Note: the PDK is modified. The flow below ran on IHP SG13G2 with a modified .lib file, in which the cells' delays, pin capacitances and power were randomly rescaled. The results are therefore not those of the original IHP SG13G2. The other PDK files (.lef, .gds, wire RC) are unchanged.

File: src/rtl/artemis_gtp_pkg.sv
// Shared state codes and counter sizing for the GTP link bring-up controller.
package artemis_gtp_pkg;

    localparam logic [2:0] ST_RESET     = 3'd0;
    localparam logic [2:0] ST_WAIT_PLL  = 3'd1;
    localparam logic [2:0] ST_WAIT_DONE = 3'd2;
    localparam logic [2:0] ST_ALIGN     = 3'd3;
    localparam logic [2:0] ST_LINKED    = 3'd4;

    // Bits needed to count 0 .. n-1, never less than one.
    function automatic int cnt_w(input int n);
        return (n <= 2) ? 1 : $clog2(n);
    endfunction

endpackage

File: src/rtl/artemis_gtp_link_ch.sv
// One transceiver channel: reset sequencing, lock/done wait, comma alignment and link supervision.
// Optional electrical-idle unlink is built when ARTEMIS_GTP_ELEC_IDLE_EN is defined.
module artemis_gtp_link_ch
    import artemis_gtp_pkg::*;
#(
    parameter int BYTES        = 4,
    parameter int RESET_CYCLES = 16,
    parameter int TIMEOUT      = 65536,
    parameter int ALIGN_COMMAS = 8,
    parameter int ERR_WINDOW   = 1024,
    parameter int ERR_THRESH   = 4,
    parameter int ERR_W        = 16,
    parameter int IDLE_CYCLES  = 256
) (
    input  logic             clk,
    input  logic             rst,
    input  logic             i_enable,
    input  logic             i_pll_detect_k,
    input  logic             i_reset_done,
    input  logic [BYTES-1:0] i_rx_char_is_comma,
    input  logic [BYTES-1:0] i_disparity_error,
    input  logic [BYTES-1:0] i_rx_not_in_table,
    input  logic             i_rx_elec_idle,
    output logic             o_gtp_reset,
    output logic             o_rx_reset,
    output logic             o_link_up,
    output logic [2:0]       o_state,
    output logic [ERR_W-1:0] o_err_count
);

    // The reset-length count shares the timeout counter, so size it for the larger of the two.
    localparam int TW = cnt_w((TIMEOUT > RESET_CYCLES) ? TIMEOUT : RESET_CYCLES);
    localparam int CW = cnt_w(ALIGN_COMMAS);
    localparam int WW = cnt_w(ERR_WINDOW);
    localparam int EW = cnt_w(ERR_THRESH);
    localparam logic [TW-1:0] TMO_LAST   = TW'(TIMEOUT - 1);
    localparam logic [TW-1:0] RST_LAST   = TW'(RESET_CYCLES - 1);
    localparam logic [CW-1:0] COMMA_LAST = CW'(ALIGN_COMMAS - 1);
    localparam logic [WW-1:0] WIN_LAST   = WW'(ERR_WINDOW - 1);
    localparam logic [EW-1:0] THR_LAST   = EW'(ERR_THRESH - 1);

    logic [2:0]       state_q, state_d;
    logic [TW-1:0]    tmo_cnt_q, tmo_cnt_d;
    logic [CW-1:0]    comma_cnt_q, comma_cnt_d;
    logic [WW-1:0]    win_cnt_q, win_cnt_d;
    logic [EW-1:0]    win_err_q, win_err_d;
    logic [ERR_W-1:0] err_cnt_q, err_cnt_d;
    logic             gtp_reset_q, gtp_reset_d;
    logic             rx_reset_q, rx_reset_d;
    logic             link_q, link_d;

    logic code_err, comma_word, tmo_last, idle_hit;

    assign code_err   = |(i_disparity_error | i_rx_not_in_table);
    assign comma_word = (|i_rx_char_is_comma) && !code_err;
    assign tmo_last   = (tmo_cnt_q == TMO_LAST);

`ifdef ARTEMIS_GTP_ELEC_IDLE_EN
    localparam int IW = cnt_w(IDLE_CYCLES);
    localparam logic [IW-1:0] IDLE_LAST = IW'(IDLE_CYCLES - 1);
    logic [IW-1:0] idle_cnt_q, idle_cnt_d;

    assign idle_hit = i_rx_elec_idle && (idle_cnt_q == IDLE_LAST);

    always_comb begin
        idle_cnt_d = '0;
        if (state_q == ST_LINKED && state_d == ST_LINKED && i_rx_elec_idle)
            idle_cnt_d = idle_cnt_q + 1'b1;
    end

    always_ff @(posedge clk or posedge rst) begin
        if (rst) idle_cnt_q <= '0;
        else     idle_cnt_q <= idle_cnt_d;
    end
`else
    logic unused_idle;
    assign idle_hit    = 1'b0;
    assign unused_idle = i_rx_elec_idle ^ (IDLE_CYCLES != 0);
`endif

    always_ff @(posedge clk or posedge rst) begin
        if (rst) begin
            state_q     <= ST_RESET;
            tmo_cnt_q   <= '0;
            comma_cnt_q <= '0;
            win_cnt_q   <= '0;
            win_err_q   <= '0;
            err_cnt_q   <= '0;
            gtp_reset_q <= 1'b1;
            rx_reset_q  <= 1'b0;
            link_q      <= 1'b0;
        end else begin
            state_q     <= state_d;
            tmo_cnt_q   <= tmo_cnt_d;
            comma_cnt_q <= comma_cnt_d;
            win_cnt_q   <= win_cnt_d;
            win_err_q   <= win_err_d;
            err_cnt_q   <= err_cnt_d;
            gtp_reset_q <= gtp_reset_d;
            rx_reset_q  <= rx_reset_d;
            link_q      <= link_d;
        end
    end

    always_comb begin
        state_d     = state_q;
        tmo_cnt_d   = tmo_cnt_q + 1'b1;
        comma_cnt_d = comma_cnt_q;
        win_cnt_d   = '0;
        win_err_d   = '0;
        err_cnt_d   = err_cnt_q;
        case (state_q)
            ST_RESET: begin
                if (tmo_cnt_q == RST_LAST) state_d = ST_WAIT_PLL;
            end
            ST_WAIT_PLL: begin
                if (tmo_last)            state_d = ST_RESET;
                else if (i_pll_detect_k) state_d = ST_WAIT_DONE;
            end
            ST_WAIT_DONE: begin
                if (!i_pll_detect_k || tmo_last) state_d = ST_RESET;
                else if (i_reset_done)           state_d = ST_ALIGN;
            end
            ST_ALIGN: begin
                if (!i_pll_detect_k) begin
                    state_d = ST_RESET;
                end else if (tmo_last) begin
                    // Stay put and retry with a fresh RX datapath reset.
                    tmo_cnt_d   = '0;
                    comma_cnt_d = '0;
                end else if (comma_word) begin
                    if (comma_cnt_q == COMMA_LAST) state_d = ST_LINKED;
                    else                           comma_cnt_d = comma_cnt_q + 1'b1;
                end else if (code_err) begin
                    comma_cnt_d = '0;
                end
            end
            ST_LINKED: begin
                tmo_cnt_d = '0;
                win_cnt_d = (win_cnt_q == WIN_LAST) ? '0 : win_cnt_q + 1'b1;
                win_err_d = (win_cnt_q == WIN_LAST) ? '0 : win_err_q + EW'(code_err);
                if (code_err && err_cnt_q != {ERR_W{1'b1}})
                    err_cnt_d = err_cnt_q + 1'b1;
                if (!i_pll_detect_k)
                    state_d = ST_RESET;
                else if ((code_err && win_err_q == THR_LAST) || idle_hit)
                    state_d = ST_ALIGN;
            end
            default: state_d = ST_RESET;
        endcase

        if (!i_enable) begin
            state_d   = ST_RESET;
            tmo_cnt_d = '0;
        end
        if (state_d != state_q) tmo_cnt_d = '0;
        if (state_d == ST_ALIGN && state_q != ST_ALIGN) comma_cnt_d = '0;
        if (state_d != ST_LINKED) begin
            win_cnt_d = '0;
            win_err_d = '0;
        end
    end

    always_comb begin
        gtp_reset_d = (state_d == ST_RESET);
        link_d      = (state_q == ST_LINKED);
        rx_reset_d  = (state_d == ST_ALIGN) && ((state_q != ST_ALIGN) || tmo_last);
    end

    assign o_gtp_reset = gtp_reset_q;
    assign o_rx_reset  = rx_reset_q;
    assign o_link_up   = link_q;
    assign o_state     = state_q;
    assign o_err_count = err_cnt_q;

endmodule

File: src/rtl/artemis_gtp_link_init.sv
// Multi-channel GTP bring-up and link supervision; one independent controller per channel.
// Optional electrical-idle unlink is built when ARTEMIS_GTP_ELEC_IDLE_EN is defined.
module artemis_gtp_link_init
    import artemis_gtp_pkg::*;
#(
    parameter int NUM_CH       = 2,
    parameter int BYTES        = 4,
    parameter int RESET_CYCLES = 16,
    parameter int TIMEOUT      = 65536,
    parameter int ALIGN_COMMAS = 8,
    parameter int ERR_WINDOW   = 1024,
    parameter int ERR_THRESH   = 4,
    parameter int ERR_W        = 16,
    parameter int IDLE_CYCLES  = 256
) (
    input  logic                    clk,
    input  logic                    rst,
    input  logic [NUM_CH-1:0]       i_enable,
    input  logic [NUM_CH-1:0]       i_pll_detect_k,
    input  logic [NUM_CH-1:0]       i_reset_done,
    input  logic [NUM_CH*BYTES-1:0] i_rx_char_is_comma,
    input  logic [NUM_CH*BYTES-1:0] i_disparity_error,
    input  logic [NUM_CH*BYTES-1:0] i_rx_not_in_table,
    input  logic [NUM_CH-1:0]       i_rx_elec_idle,
    output logic [NUM_CH-1:0]       o_gtp_reset,
    output logic [NUM_CH-1:0]       o_rx_reset,
    output logic [NUM_CH-1:0]       o_link_up,
    output logic [NUM_CH*3-1:0]     o_state,
    output logic [NUM_CH*ERR_W-1:0] o_err_count
);

    for (genvar g = 0; g < NUM_CH; g++) begin : g_ch
        artemis_gtp_link_ch #(
            .BYTES        (BYTES),
            .RESET_CYCLES (RESET_CYCLES),
            .TIMEOUT      (TIMEOUT),
            .ALIGN_COMMAS (ALIGN_COMMAS),
            .ERR_WINDOW   (ERR_WINDOW),
            .ERR_THRESH   (ERR_THRESH),
            .ERR_W        (ERR_W),
            .IDLE_CYCLES  (IDLE_CYCLES)
        ) u_ch (
            .clk                (clk),
            .rst                (rst),
            .i_enable           (i_enable[g]),
            .i_pll_detect_k     (i_pll_detect_k[g]),
            .i_reset_done       (i_reset_done[g]),
            .i_rx_char_is_comma (i_rx_char_is_comma[g*BYTES +: BYTES]),
            .i_disparity_error  (i_disparity_error[g*BYTES +: BYTES]),
            .i_rx_not_in_table  (i_rx_not_in_table[g*BYTES +: BYTES]),
            .i_rx_elec_idle     (i_rx_elec_idle[g]),
            .o_gtp_reset        (o_gtp_reset[g]),
            .o_rx_reset         (o_rx_reset[g]),
            .o_link_up          (o_link_up[g]),
            .o_state            (o_state[g*3 +: 3]),
            .o_err_count        (o_err_count[g*ERR_W +: ERR_W])
        );
    end

endmodule
File: config.mk
export PLATFORM = ihp-sg13g2
export DESIGN_NAME = artemis_gtp_link_init
export DESIGN_NICKNAME = d
export VERILOG_FILES = /design/src/rtl/artemis_gtp_pkg.sv /design/src/rtl/artemis_gtp_link_ch.sv /design/src/rtl/artemis_gtp_link_init.sv
export SDC_FILE = /design/constraint.sdc
export NUM_CORES = 1
export LEC_CHECK = 0
export BUFFER_PORTS_ARGS = -buffer_cell sg13g2_buf_2
export CAP_MARGIN = 25
export CELL_PAD_IN_SITES_DETAIL_PLACEMENT = 2
export CELL_PAD_IN_SITES_GLOBAL_PLACEMENT = 2
export CORE_ASPECT_RATIO = 0.9
export CORE_MARGIN = 25
export CORE_UTILIZATION = 42
export DETAILED_ROUTE_END_ITERATION = 16
export LIB_FILES = /design/modified/sg13g2_stdcell_typ_1p20V_25C.lib
export PLACE_DENSITY_LB_ADDON = 0.1
export SLEW_MARGIN = 15
export SYNTH_ARGS = -nofsm -noshare
export SYNTH_HDL_FRONTEND = slang
export SYNTH_HIERARCHICAL = 1
export SYNTH_SLANG_ARGS = --single-unit
File: constraint.sdc
create_clock -name clk -period 2.8 [get_ports clk]
set_input_delay 0 -clock clk [delete_from_list [all_inputs] [get_ports clk]]
set_output_delay 0 -clock clk [all_outputs]
set_load 0.02 [all_outputs]
File: ihp-sg13g2_excerpts/config.mk
# Some lines of ihp-sg13g2/config.mk
# A value set with ?= is a default, which the design's own settings replace.
export DONT_USE_CELLS += \
sg13g2_lgcp_1 \
sg13g2_sighold \
sg13g2_slgcp_1 \
sg13g2_dfrbp_2
export IO_PLACER_V ?= Metal2
export IO_PLACER_H ?= Metal3
export MIN_ROUTING_LAYER    ?= Metal2
export MAX_ROUTING_LAYER    ?= Metal5
File: ihp-sg13g2_excerpts/tech.lef
# Some lines of ihp-sg13g2/lef/sg13g2_tech.lef
LAYER Metal1
  TYPE ROUTING ;
  DIRECTION HORIZONTAL ;
  PITCH 0.42 ;
  WIDTH 0.16 ;
END Metal1
LAYER Metal2
  TYPE ROUTING ;
  DIRECTION VERTICAL ;
  PITCH 0.48 ;
  WIDTH 0.20 ;
END Metal2
LAYER Metal3
  TYPE ROUTING ;
  DIRECTION HORIZONTAL ;
  PITCH 0.42 ;
  WIDTH 0.20 ;
END Metal3
LAYER Metal4
  TYPE ROUTING ;
  DIRECTION VERTICAL ;
  PITCH 0.48 ;
  WIDTH 0.20 ;
END Metal4
LAYER Metal5
  TYPE ROUTING ;
  DIRECTION HORIZONTAL ;
  PITCH 0.42 ;
  WIDTH 0.20 ;
END Metal5
# Some lines of ihp-sg13g2/lef/sg13g2_stdcell.lef
SITE CoreSite
  CLASS CORE ;
  SIZE 0.48 BY 3.78 ;
END CoreSite
File: ihp-sg13g2_excerpts/setRC.tcl
# Some lines of ihp-sg13g2/setRC.tcl
# Resistance in kohm and capacitance in pF, per um of wire. Final timing uses extracted values instead.
set_layer_rc -layer Metal2 -resistance 2.53519E-03 -capacitance 1.69121E-04
set_layer_rc -layer Metal3 -resistance 1.54329E-03 -capacitance 1.82832E-04
set_layer_rc -layer Metal4 -resistance 6.31424E-04 -capacitance 1.66454E-04
set_layer_rc -layer Metal5 -resistance 6.84051E-04 -capacitance 8.57431E-05
set_wire_rc -signal -resistance 2.07259E-03 -capacitance 1.73072E-04
set_wire_rc -clock -resistance 2.48603E-03 -capacitance 1.44812E-04
File: ihp-sg13g2_excerpts/modified/cells.lib
/* Modified .lib (not the original IHP SG13G2 values) */
/* Excerpt of the modified library that the flow read. Cells: for some kinds of gate, the type with
   the most instances after synthesis of the first run. It also covers part of the worst setup path
   after synthesis of the first run. Some of that path's arcs have their delay table, with only the
   index points near the path's slews and loads. Where several tables fit an arc's edges, the
   slowest sets its delay; tables that set no delay on this path are left out. Further tables are
   examples, with their first few index points only. Other cells, attributes and tables are omitted.
   */
/* /design/modified/sg13g2_stdcell_typ_1p20V_25C.lib (modified) */
library (sg13g2_stdcell_typ_1p20V_25C) {
  delay_model : table_lookup;
  capacitive_load_unit (1,pf);
  leakage_power_unit : "1pW";
  time_unit : "1ns";
  voltage_unit : "1V";
  nom_voltage : 1.2;
  power_lut_template (POWER_7x7ds1) {
    variable_1 : input_transition_time;
    variable_2 : total_output_net_capacitance;
  }
  lu_table_template (TIMING_DELAY_7x7ds1) {
    variable_1 : input_net_transition;
    variable_2 : total_output_net_capacitance;
  }
  power_lut_template (passive_POWER_7x1ds1) {
    variable_1 : input_transition_time;
  }
  cell (sg13g2_a21oi_1) {
    area : 9.072;
    cell_leakage_power : 121.346;
    pin (Y) {
      direction : "output";
      function : "!((A1*A2)+B1)";
    }
    pin (A1) {
      direction : "input";
      capacitance : 0.00394824;
    }
    pin (A2) {
      direction : "input";
      capacitance : 0.00399483;
    }
    pin (B1) {
      direction : "input";
      capacitance : 0.00377056;
    }
  }
  cell (sg13g2_a221oi_1) {
    area : 14.5152;
    pin (Y) {
      direction : "output";
      function : "!((A1*A2)+(B1*B2)+C1)";
      timing () {
        related_pin : "B2";
        timing_sense : negative_unate;
        timing_type : combinational;
        when : "(A1 * !A2 * B1 * !C1)";
        cell_rise (TIMING_DELAY_7x7ds1) {
          index_1 ("0.0186, 0.0966");
          index_2 ("0.001, 0.0234, 0.039");
          values ( \
            "0.080502, 0.230175, 0.333115", \
            "0.1022, 0.253192, 0.356382" \
          );
        }
      }
    }
    pin (A1) {
      direction : "input";
      capacitance : 0.00388618;
    }
    pin (A2) {
      direction : "input";
      capacitance : 0.00393324;
    }
    pin (B1) {
      direction : "input";
      capacitance : 0.00383113;
    }
    pin (B2) {
      direction : "input";
      capacitance : 0.00395697;
    }
    pin (C1) {
      direction : "input";
      capacitance : 0.00374123;
    }
  }
  cell (sg13g2_and2_1) {
    area : 9.072;
    cell_leakage_power : 172.013;
    pin (X) {
      direction : "output";
      function : "(A*B)";
      timing () {
        related_pin : "A";
        timing_sense : positive_unate;
        timing_type : combinational;
        cell_rise (TIMING_DELAY_7x7ds1) {
          index_1 ("0.0186, 0.0966");
          index_2 ("0.001, 0.0234");
          values ( \
            "0.0477342, 0.097259", \
            "0.0709108, 0.121136" \
          );
        }
      }
    }
    pin (A) {
      direction : "input";
      capacitance : 0.00264426;
    }
    pin (B) {
      direction : "input";
      capacitance : 0.00263756;
    }
  }
  cell (sg13g2_buf_1) {
    area : 7.2576;
    cell_leakage_power : 159.96;
    pin (X) {
      direction : "output";
      function : "A";
    }
    pin (A) {
      direction : "input";
      capacitance : 0.00332718;
    }
  }
  cell (sg13g2_buf_2) {
    area : 9.072;
    pin (X) {
      direction : "output";
      function : "A";
      timing () {
        related_pin : "A";
        timing_sense : positive_unate;
        timing_type : combinational;
        cell_rise (TIMING_DELAY_7x7ds1) {
          index_1 ("0.0966, 0.174, 0.3294, 0.6408");
          index_2 ("0.001, 0.0468, 0.078");
          values ( \
            "0.0626506, 0.110364, 0.139655", \
            "0.0788811, 0.127587, 0.156923", \
            "0.102371, 0.15391, 0.182768", \
            "0.134628, 0.192792, 0.221347" \
          );
        }
      }
    }
    pin (A) {
      direction : "input";
      capacitance : 0.00385031;
    }
  }
  cell (sg13g2_dfrbpq_1) {
    area : 48.9888;
    cell_leakage_power : 551.357;
    pin (Q) {
      direction : "output";
      function : "IQ";
      timing () {
        related_pin : "CLK";
        timing_sense : non_unate;
        timing_type : rising_edge;
        cell_rise (TIMING_DELAY_7x7ds1) {
          index_1 ("0.0186, 0.0966");
          index_2 ("0.0234, 0.039");
          values ( \
            "0.234849, 0.280764", \
            "0.275284, 0.321322" \
          );
        }
      }
    }
    pin (CLK) {
      direction : "input";
      capacitance : 0.00282507;
      internal_power () {
        rise_power (passive_POWER_7x1ds1) {
          index_1 ("0.0186, 0.0966, 0.174");
          values ( \
            "0.0101631, 0.00980766, 0.00983195" \
          );
        }
      }
    }
    pin (D) {
      direction : "input";
      capacitance : 0.00144801;
    }
    pin (RESET_B) {
      direction : "input";
      capacitance : 0.00518839;
    }
    ff (IQ,IQN) {
      clear : "RESET_B'";
      clocked_on : "CLK";
      next_state : "D";
    }
  }
  cell (sg13g2_inv_1) {
    area : 5.4432;
    cell_leakage_power : 63.0032;
    pin (Y) {
      direction : "output";
      function : "!(A)";
      timing () {
        related_pin : "A";
        timing_sense : negative_unate;
        timing_type : combinational;
        cell_rise (TIMING_DELAY_7x7ds1) {
          index_1 ("0.0186, 0.0966");
          index_2 ("0.001, 0.0234");
          values ( \
            "0.0146009, 0.0602768", \
            "0.0282817, 0.0904391" \
          );
        }
      }
    }
    pin (A) {
      direction : "input";
      capacitance : 0.00372769;
    }
  }
  cell (sg13g2_nand2_1) {
    area : 7.2576;
    cell_leakage_power : 85.3079;
    pin (Y) {
      direction : "output";
      function : "!(A*B)";
      internal_power () {
        related_pin : "B";
        rise_power (POWER_7x7ds1) {
          index_1 ("0.0186, 0.0966");
          index_2 ("0.001, 0.0234");
          values ( \
            "0.00220587, 0.00237271", \
            "0.00203336, 0.00221878" \
          );
        }
      }
    }
    pin (A) {
      direction : "input";
      capacitance : 0.00380943;
    }
    pin (B) {
      direction : "input";
      capacitance : 0.00393112;
    }
  }
  cell (sg13g2_nand4_1) {
    area : 10.8864;
    pin (Y) {
      direction : "output";
      function : "!(A*B*C*D)";
      timing () {
        related_pin : "B";
        timing_sense : negative_unate;
        timing_type : combinational;
        cell_fall (TIMING_DELAY_7x7ds1) {
          index_1 ("0.0966, 0.174");
          index_2 ("0.001, 0.0234");
          values ( \
            "0.0932203, 0.269976", \
            "0.110915, 0.299131" \
          );
        }
      }
    }
    pin (A) {
      direction : "input";
      capacitance : 0.00378976;
    }
    pin (B) {
      direction : "input";
      capacitance : 0.00397365;
    }
    pin (C) {
      direction : "input";
      capacitance : 0.00399837;
    }
    pin (D) {
      direction : "input";
      capacitance : 0.00395913;
    }
  }
  cell (sg13g2_nor2_1) {
    area : 7.2576;
    cell_leakage_power : 99.5082;
    pin (Y) {
      direction : "output";
      function : "!(A+B)";
    }
    pin (A) {
      direction : "input";
      capacitance : 0.00374004;
    }
    pin (B) {
      direction : "input";
      capacitance : 0.00359044;
    }
  }
  cell (sg13g2_nor4_2) {
    area : 21.7728;
    pin (Y) {
      direction : "output";
      function : "!(A+B+C+D)";
      timing () {
        related_pin : "A";
        timing_sense : negative_unate;
        timing_type : combinational;
        cell_rise (TIMING_DELAY_7x7ds1) {
          index_1 ("0.174, 0.3294");
          index_2 ("0.001, 0.0468");
          values ( \
            "0.108853, 0.306474", \
            "0.124915, 0.330842" \
          );
        }
      }
    }
    pin (A) {
      direction : "input";
      capacitance : 0.00708342;
    }
    pin (B) {
      direction : "input";
      capacitance : 0.00703211;
    }
    pin (C) {
      direction : "input";
      capacitance : 0.00697663;
    }
    pin (D) {
      direction : "input";
      capacitance : 0.00680678;
    }
  }
  cell (sg13g2_o21ai_1) {
    area : 9.072;
    cell_leakage_power : 155.767;
    pin (Y) {
      direction : "output";
      function : "!((A1+A2)*B1)";
      timing () {
        related_pin : "A1";
        timing_sense : negative_unate;
        timing_type : combinational;
        cell_rise (TIMING_DELAY_7x7ds1) {
          index_1 ("0.0186, 0.0966, 0.174");
          index_2 ("0.001, 0.0234, 0.039");
          values ( \
            "0.0541416, 0.181138, 0.268097", \
            "0.0772321, 0.207386, 0.294574", \
            "0.092246, 0.22985, 0.317357" \
          );
        }
      }
    }
    pin (A1) {
      direction : "input";
      capacitance : 0.00333783;
    }
    pin (A2) {
      direction : "input";
      capacitance : 0.00330719;
    }
    pin (B1) {
      direction : "input";
      capacitance : 0.00317753;
    }
  }
  cell (sg13g2_or4_1) {
    area : 14.5152;
    cell_leakage_power : 110.457;
    pin (X) {
      direction : "output";
      function : "(A+B+C+D)";
      timing () {
        related_pin : "A";
        timing_sense : positive_unate;
        timing_type : combinational;
        cell_rise (TIMING_DELAY_7x7ds1) {
          index_1 ("0.0186, 0.0966");
          index_2 ("0.001, 0.0234, 0.039");
          values ( \
            "0.0709275, 0.144051, 0.190445", \
            "0.116162, 0.189124, 0.235534" \
          );
        }
      }
    }
    pin (A) {
      direction : "input";
      capacitance : 0.00263961;
    }
    pin (B) {
      direction : "input";
      capacitance : 0.00254709;
    }
    pin (C) {
      direction : "input";
      capacitance : 0.00251368;
    }
    pin (D) {
      direction : "input";
      capacitance : 0.00242994;
    }
  }
  cell (sg13g2_xnor2_1) {
    area : 14.5152;
    cell_leakage_power : 231.773;
    pin (Y) {
      direction : "output";
      function : "!(A^B)";
      timing () {
        related_pin : "B";
        timing_sense : non_unate;
        timing_type : combinational;
        cell_rise (TIMING_DELAY_7x7ds1) {
          index_1 ("0.0966, 0.174, 0.3294, 0.6408");
          index_2 ("0.0234, 0.039");
          values ( \
            "0.185952, 0.263621", \
            "0.215427, 0.29393", \
            "0.267028, 0.352777", \
            "0.346122, 0.450901" \
          );
        }
      }
      internal_power () {
        related_pin : "B";
        rise_power (POWER_7x7ds1) {
          index_1 ("0.0186, 0.0966");
          index_2 ("0.001, 0.0234");
          values ( \
            "0.00628418, 0.00625806", \
            "0.0060178, 0.00614234" \
          );
        }
      }
    }
    pin (A) {
      direction : "input";
      capacitance : 0.00618397;
    }
    pin (B) {
      direction : "input";
      capacitance : 0.00559714;
    }
  }
}
# results with the modified .lib
### Use of the excerpt's cells after synthesis of the first run

Cells by type
* dfrbpq_1: number 106, total area 5192.8 µm²
* xnor2_1: number 51, total area 740.3 µm²
* nand2_1: number 47, total area 341.1 µm²
* nor2_1: number 44, total area 319.3 µm²
* nand4_1: number 28, total area 304.8 µm²
* inv_1: number 20, total area 108.9 µm²
* a21oi_1: number 15, total area 136.1 µm²
* and2_1: number 12, total area 108.9 µm²
* o21ai_1: number 12, total area 108.9 µm²
* a221oi_1: number 7, total area 101.6 µm²
* buf_1: number 5, total area 36.3 µm²
* or4_1: number 3, total area 43.5 µm²
* nor4_2: number 2, total area 43.5 µm²
* buf_2: number 1, total area 9.1 µm²
* types not in the excerpt (17): number 179, total area 2052.0 µm²
* total: number 532, total area 9647.1 µm²

### Cell delays on the worst setup path before layout of the first run

Ideal clock, no wire load.

* kind: register -> register
* clock arrival at the launching flip-flop: 0.0000 ns

Arc by arc
* dfrbpq_1: pins CLK -> Q, edges rise -> rise, input transition 0.0000 ns, output load 0.0242 pF, arc delay 0.2276 ns, output arrival 0.2276 ns
* nand4_1: pins B -> Y, edges rise -> fall, input transition 0.1127 ns, output load 0.0211 pF, arc delay 0.2576 ns, output arrival 0.4852 ns
* nor4_2: pins A -> Y, edges fall -> rise, input transition 0.2520 ns, output load 0.0417 pF, arc delay 0.2963 ns, output arrival 0.7815 ns
* nand2_2: pins B -> Y, edges rise -> fall, input transition 0.2886 ns, output load 0.0115 pF, arc delay 0.1141 ns, output arrival 0.8956 ns
* a221oi_1: pins B2 -> Y, edges fall -> rise, input transition 0.0741 ns, output load 0.0134 pF, arc delay 0.1796 ns, output arrival 1.0752 ns
* xnor2_1: pins B -> Y, edges rise -> rise, input transition 0.1769 ns, output load 0.0262 pF, arc delay 0.2302 ns, output arrival 1.3055 ns
* buf_2: pins A -> X, edges rise -> rise, input transition 0.2176 ns, output load 0.0370 pF, arc delay 0.1244 ns, output arrival 1.4299 ns
* nor3_1: pins B -> Y, edges rise -> fall, input transition 0.0595 ns, output load 0.0015 pF, arc delay 0.0308 ns, output arrival 1.4606 ns

* arrival time: 1.4606 ns
* data required time: 2.6726 ns
* slack: 1.2120 ns

# results with the modified .lib
==> metrics.txt, run 1 <==
Placed Instances 633; post-synthesis average cell area 18.1 um^2; CTS tree done; Distinct cells, synth 31; Slew Viols, Final 0; hold violation count in the final report 0; PD cells 294 mW/mm^2; Slowest Stage Delay on Critical Path 500 ps; final setup skew 7.89 ps; full die area 0.0406 mm^2; Area Overhead vs Synth 17.7%; Crit path arrival time 2230 ps; post-synthesis instance area 0.00965 mm^2; setup repair after global routing missed its margin false; final-report setup violation count 0; most instantiated flip-flop cell in the synthesis netlist sg13g2_dfrbpq_1; post-cts resize count 0; maximum clock path buffer count 2; wire length of the first global-routing pass 31,700 um; Antenna Nets Post-Route 0; top metal layer carrying routed signals Metal4; Hold Slack 37.1 ps; last weighted congestion value of the routability-driven placer 0.505; setup tns final 0 ps; static leakage power 742 nW; result of the run complete, but fails checks; Synth area leader sg13g2_dfrbpq_1; detail-routed net length per standard cell 29.9 um; WL Metal2 11,800 um; post-synth top area share 53.8%; clock sink count 106; buffers plus inverters on the worst setup path 1; number of nets produced by synthesis 566; startpoint-to-endpoint class of the critical path flip-flop to flip-flop; Overflow after GRT 0; sequential fraction of the synthesis area 53.8%; core area 0.0222 mm^2; pin count of the biggest net entering global routing 17; HPWL reported at the end of detailed placement 15,400 um; pre-CTS WS 678 ps; Core Util, Final 51.1%; CTS HTree Levels 4; iteration-0 DRC count of the detailed router 184; largest cells by area after synthesis sg13g2_dfrbpq_1, sg13g2_xnor2_1, sg13g2_xor2_1; kind of capture point of the worst setup path flip-flop; detail-routed via count per cell 6.28; Detail Route Metal3 WL 7910 um; actual transition at the worst max-transition pin 655 ps; Commonest cells post-synth sg13g2_dfrbpq_1, sg13g2_xnor2_1, sg13g2_nand2_1, sg13g2_nor2_1, sg13g2_nor3_1; number of buffers added for setup after CTS 0; count of pins on the block boundary 78; Post-CTS Hold Buffers 4; path type of the worst min-delay path input port to async pin; routed wire length 19,700 um; count of synthesis-stage warnings from yosys 5; TAP cells 0; top-count cell post-synth sg13g2_dfrbpq_1; headroom to the max-slew limit 73.9%; ratio of cells with drive above 1 in the final layout 16.4%; count of max-cap constraint violations 0; clock transition at the registers of the reported paths 20 ps; total number of nets in the final design 690; diode count 0; Die X-Extent 210 um; # port buffers 75; highest clock rate 470 MHz; launching element type of the critical path flip-flop; Metal4 wirelength from detailed routing 71 um; Cell Count, Final, Fillers Out 660; library cell contributing the largest single delay on the critical path sg13g2_xnor2_1; required time of the worst setup path 2900 ps; clock latency of the later-clocked register in the worst-skew pair 230 ps; cell family with the largest share of critical-path delay simple AND/OR/NAND/NOR gates; cell breakdown of the critical path nand4_1, nor4_2, or3_1, nand4_1, xnor2_1, buf_1, nor3_1; total iterations of the first detailed-routing run 4; number of antenna violations at the first check in global routing 0; number of max-fanout violations in the final report 1; number of global-route vias before repair 4,692; TritonCTS Buffers 17; Die H 194 um; initial core utilization 43.4%; crit-path most repeated cell sg13g2_nand4_1; number of standard cells after synthesis 532; Yosys reg bits 106; failing checks max-fanout violations; slack of the critical path 672 ps; # rows 37; clock tree root driver cell sg13g2_buf_8; global-route usage over all layers 6.65%; Crit Path Max Fanout 8; count of unresolved DRC violations after routing 0; shortest period the worst path allows 2130 ps; worst voltage drop across the vdd grid 4.63 mV; total number of vias 4,143; part of the cycle the worst path needs 76.0%
layout by cell type (no fill, tap or decap), drive strengths merged:
cell,instances
buf,132
dfrbpq,106
xnor2,51
nand2,49
nor3,48
nor2,44
xor2,31
nand3,29
nand4,28
inv,20
nor4,16
a21oi,15
and4,13
o21ai,12
and2,12
nor2b,11
a21o,8
and3,7
a221oi,7
nand2b,5
dlygate4sd3,4
nand3b,3
or4,3
or2,3
a22oi,2
or3,1
worst register-to-register path, delay by kind of cell, from the launching register on:
| family | cells | stage delay (ps) |
|---|---|---|
| xor+xnor | 1 | 500 |
| simple gates | 5 | 1070 |
| flops | 1 | 240 |
| buf+inv | 1 | 180 |
kinds of logic after synthesis:
logic type      after synthesis  share of synthesized area, %
simple gates                272                          27.1
xor+xnor                     82                          12.3
buf+inv                      28                          1.90
compound gates               44                          4.87
flops                       106                          53.8
flip-flops by register name, summed over array words and instances (netlist names):
name and cells:
g_ch.u_ch/win_cnt_q 20, g_ch.u_ch/o_err_count 32, g_ch.u_ch/o_rx_reset 2, g_ch.u_ch/o_state 6, g_ch.u_ch/comma_cnt_q 6, g_ch.u_ch/o_gtp_reset 2, g_ch.u_ch/win_err_q 4, g_ch.u_ch/tmo_cnt_q 32
g_ch.u_ch/o_link_up 2
per-layer routing:
metal	vias up	global-route usage (%)
Metal5	-	0
Metal4	0	0
Metal3	19	9.67
Metal2	1907	18.0
Metal1	2217	-
cell type report:
type                       count  area, um^2
clock buffer                  23         793
fill                        1357       10900
inverter                      20         109
multi-input combinational    398        4270
sequential                   106        5190
timing repair buffer         113         992
through the flow:
stage	power, mW	instance area [um^2]
floorplan	1.95	9650
global placement	1.99	10500
detailed placement	1.99	10500
CTS	3.36	11400
global route	3.42	11400
finish	3.34	11400
power by group:
| part | internal [mW] | switching, mW |
|---|---|---|
| logic | 0.0261 | 0.0472 |
| clock network | 0.851 | 0.502 |
| registers | 1.90 | 0.00916 |
| total | 2.78 | 0.559 |
final timing paths:
check	cells past startpoint	startpoint	to	slack, ps
worst max-delay path	7	g_ch[0].u_ch/tmo_cnt_q[11]	g_ch[0].u_ch/tmo_cnt_q[2]	670
worst min-delay path	2	rst	g_ch[1].u_ch/win_cnt_q[4]	40
worst max register to register	7	g_ch[0].u_ch/tmo_cnt_q[11]	g_ch[0].u_ch/tmo_cnt_q[2]	670
worst min register to register	1	g_ch[0].u_ch/o_err_count[12]	g_ch[0].u_ch/o_err_count[12]	300
max in group asynchronous	6	rst	g_ch[0].u_ch/o_err_count[10]	2170
min in group clk	5	i_rx_not_in_table[3]	g_ch[0].u_ch/win_err_q[0]	70
Power figures use the tool's default switching activity.
==> inputs of run 2 (changes only) <==
Settings changed: CORE_UTILIZATION 42 to 39.
Clock period 2.8 ns to 2.1 ns, I/O delays scaled along.
# results with the modified .lib
==> run 2 against run 1 <==
Net effect:
- the run still ends with max-fanout violations unresolved
- power increased by 34%
- clock skew decreased by 4.4 ps
- worst hold slack improved by 19 ps
- sequential cell count unchanged
- largest power group unchanged
- combinational power increased by 31%
- final cell count increased by 0.15%
- sequential power increased by 33%
- critical path depth increased by 1
- via count increased by 0.82%
- design area increased by 0.24%
==> metrics.txt, run 2 (synthesis results as in run 1) <==
detail-routed net length per standard cell 30.6 um (was 29.9 um); part of the cycle the worst path needs 87.1% (was 76.0%); headroom to the max-slew limit 84.2% (was 73.9%); count of max-cap constraint violations 0 (unchanged); multi-input combinational cell area 0.00427 mm^2 (unchanged); number of buffers added for setup after CTS 0 (unchanged); ratio of cells with drive above 1 in the final layout 16.8% (was 16.4%); highest clock rate 546 MHz (was 470 MHz); clock latency of the later-clocked register in the worst-skew pair 230 ps (about the same); Power, Total 4.46 mW (was 3.34 mW); worst voltage drop across the vdd grid 7.60 mV (was 4.63 mV); failing checks max-fanout violations (unchanged); fill cell total of the finished layout 1,543 (was 1,357); commonest cells after routing, fill and taps aside sg13g2_dfrbpq_1, sg13g2_buf_2, sg13g2_xnor2_1 (unchanged); most common library cell in the layout ignoring fill and taps sg13g2_dfrbpq_1 (unchanged); required time of the worst setup path 2200 ps (was 2900 ps); clock tree root driver cell sg13g2_buf_8 (unchanged); diode count 0 (unchanged); last weighted congestion value of the routability-driven placer 0.526 (was 0.505); initial core utilization 39.6% (was 43.4%); final setup skew 3.50 ps (was 7.89 ps); TritonCTS Buffers 17 (unchanged); final-report setup violation count 0 (unchanged); count of unresolved DRC violations after routing 0 (unchanged); full die area 0.0430 mm^2 (was 0.0406 mm^2); pin count of the biggest net entering global routing 17 (unchanged); clock sink count 106 (unchanged); Overflow after GRT 0 (unchanged); actual transition at the worst max-transition pin 395 ps (was 655 ps); detail-routed via count per cell 6.32 (was 6.28); Core Util, Final 46.8% (was 51.1%); area taken by flip-flops and latches 0.00519 mm^2 (unchanged); CTS tree done (unchanged); maximum clock path buffer count 2 (unchanged); kind of capture point of the worst setup path flip-flop (unchanged); # rows 39 (was 37); CTS HTree Levels 4 (unchanged); wire length of the first global-routing pass 32,600 um (was 31,700 um); PD cells 391 mW/mm^2 (was 294 mW/mm^2); HPWL reported at the end of detailed placement 15,700 um (was 15,400 um); Crit path arrival time 1930 ps (was 2230 ps); core area 0.0243 mm^2 (was 0.0222 mm^2); power share of the clock group 40.7% (was 40.6%); total iterations of the first detailed-routing run 4 (unchanged); number of antenna violations at the first check in global routing 0 (unchanged); Die X-Extent 216 um (was 210 um); Slew Viols, Final 0 (unchanged); count of pins on the block boundary 78 (unchanged); path type of the worst min-delay path input port to async pin (unchanged); switching share of total power 16.9% (was 16.7%); TAP cells 0 (unchanged); internal power component 3.70 mW (was 2.78 mW); number of max-fanout violations in the final report 1 (unchanged); Antenna Nets Post-Route 0 (unchanged); setup repair after global routing missed its margin false (unchanged); result of the run complete, but fails checks (unchanged); number of global-route vias before repair 4,755 (was 4,692); iteration-0 DRC count of the detailed router 157 (was 184); setup tns final 0 ps (unchanged); switching power total 753 uW (was 559 uW); global-route usage over all layers 6.65% (about the same); hold violation count in the final report 0 (unchanged); Area Overhead vs Synth 18.0% (was 17.7%); total number of nets in the final design 691 (was 690); routed wire length 20,200 um (was 19,700 um); static leakage power 869 nW (was 742 nW); Crit Path Max Fanout 8 (unchanged); clock transition at the registers of the reported paths 20 ps (about the same); combinational share of power 2.2% (about the same); shortest period the worst path allows 1830 ps (was 2130 ps); share of total power in sequential cells 57.1% (was 57.2%); total number of vias 4,177 (was 4,143); startpoint-to-endpoint class of the critical path flip-flop to flip-flop (unchanged); # port buffers 75 (unchanged); launching element type of the critical path flip-flop (unchanged); Die H 199 um (was 194 um)
run 2: cell count changes in the layout (fill, tap and decap cells not counted), sizes merged:
cell	before	now
dlygate4sd3	4	5
run 2: path summary, 6_finish.rpt:
kind	startpoint	to	slack, ps	depth (start not counted)
min	rst	g_ch[0].u_ch/win_cnt_q[4]	60	2
min reg2reg	g_ch[1].u_ch/comma_cnt_q[0]	g_ch[1].u_ch/comma_cnt_q[0]	300	2
max reg2reg	g_ch[1].u_ch/tmo_cnt_q[0]	g_ch[1].u_ch/tmo_cnt_q[1]	270	8
max	g_ch[1].u_ch/tmo_cnt_q[0]	g_ch[1].u_ch/tmo_cnt_q[1]	270	8
max in group asynchronous	rst	g_ch[1].u_ch/o_state[0]	1510	5
min in group clk	i_rx_not_in_table[1]	g_ch[0].u_ch/win_err_q[0]	80	5
run 2: timing repair:
item | in CTS | in global routing
gates resized for setup | 0 | 0
hold endpoints to repair | 9 | 0
hold buffers | 5 | 0
run 2: cell type report:
cell class | instances | share of cell area, %
Multi-Input combinational cell | 398 | 37.5
Clock buffer | 23 | 6.96
Sequential cell | 106 | 45.6
Inverter | 20 | 0.956
Timing Repair Buffer | 114 | 8.96
run 2: routing by layer:
layer / wire length [um] / share of wire (%) / vias to the layer above / global-route usage, %
Metal3: 8640 / 43 / 21 / 10.4
Metal5: 3 / 0.015 / - / 0
Metal4: 74 / 0.37 / 2 / 0
Metal1: - / - / 2213 / -
Metal2: 11500 / 57 / 1941 / 16.9
run 2: metrics by stage:
stage	std cells	hold slack (ps)	setup slack [ps]	area (um^2)
detailed placement	633	163	281	10500
finish	661	56.4	270	11400
floorplan	532	73.5	512	9650
global route	661	55.3	65.7	11400
CTS	661	43.7	258	11400
global placement	633	163	351	10500
run 2: critical path, stage by stage (launching register included):
cell and delay, ps:
sg13g2_dfrbpq_1 260, sg13g2_nand4_1 340, sg13g2_nor4_2 210, sg13g2_buf_1 150
sg13g2_a21o_1 130, sg13g2_a221oi_1 110, sg13g2_xnor2_1 310, sg13g2_buf_2 140
sg13g2_nor3_1 40
run 2: power groups by stage:
| stage | clock [mW] | sequential, mW | combinational [mW] |
|---|---|---|---|
| 2_1_floorplan | 0 | 2.56 | 0.0433 |
| 3_3_place_gp | 0 | 2.56 | 0.0899 |
| 3_5_place_dp | 0 | 2.56 | 0.0938 |
| 4_1_cts | 1.85 | 2.54 | 0.0990 |
| 5_1_grt | 1.92 | 2.55 | 0.108 |
| 6_report | 1.81 | 2.54 | 0.0965 |
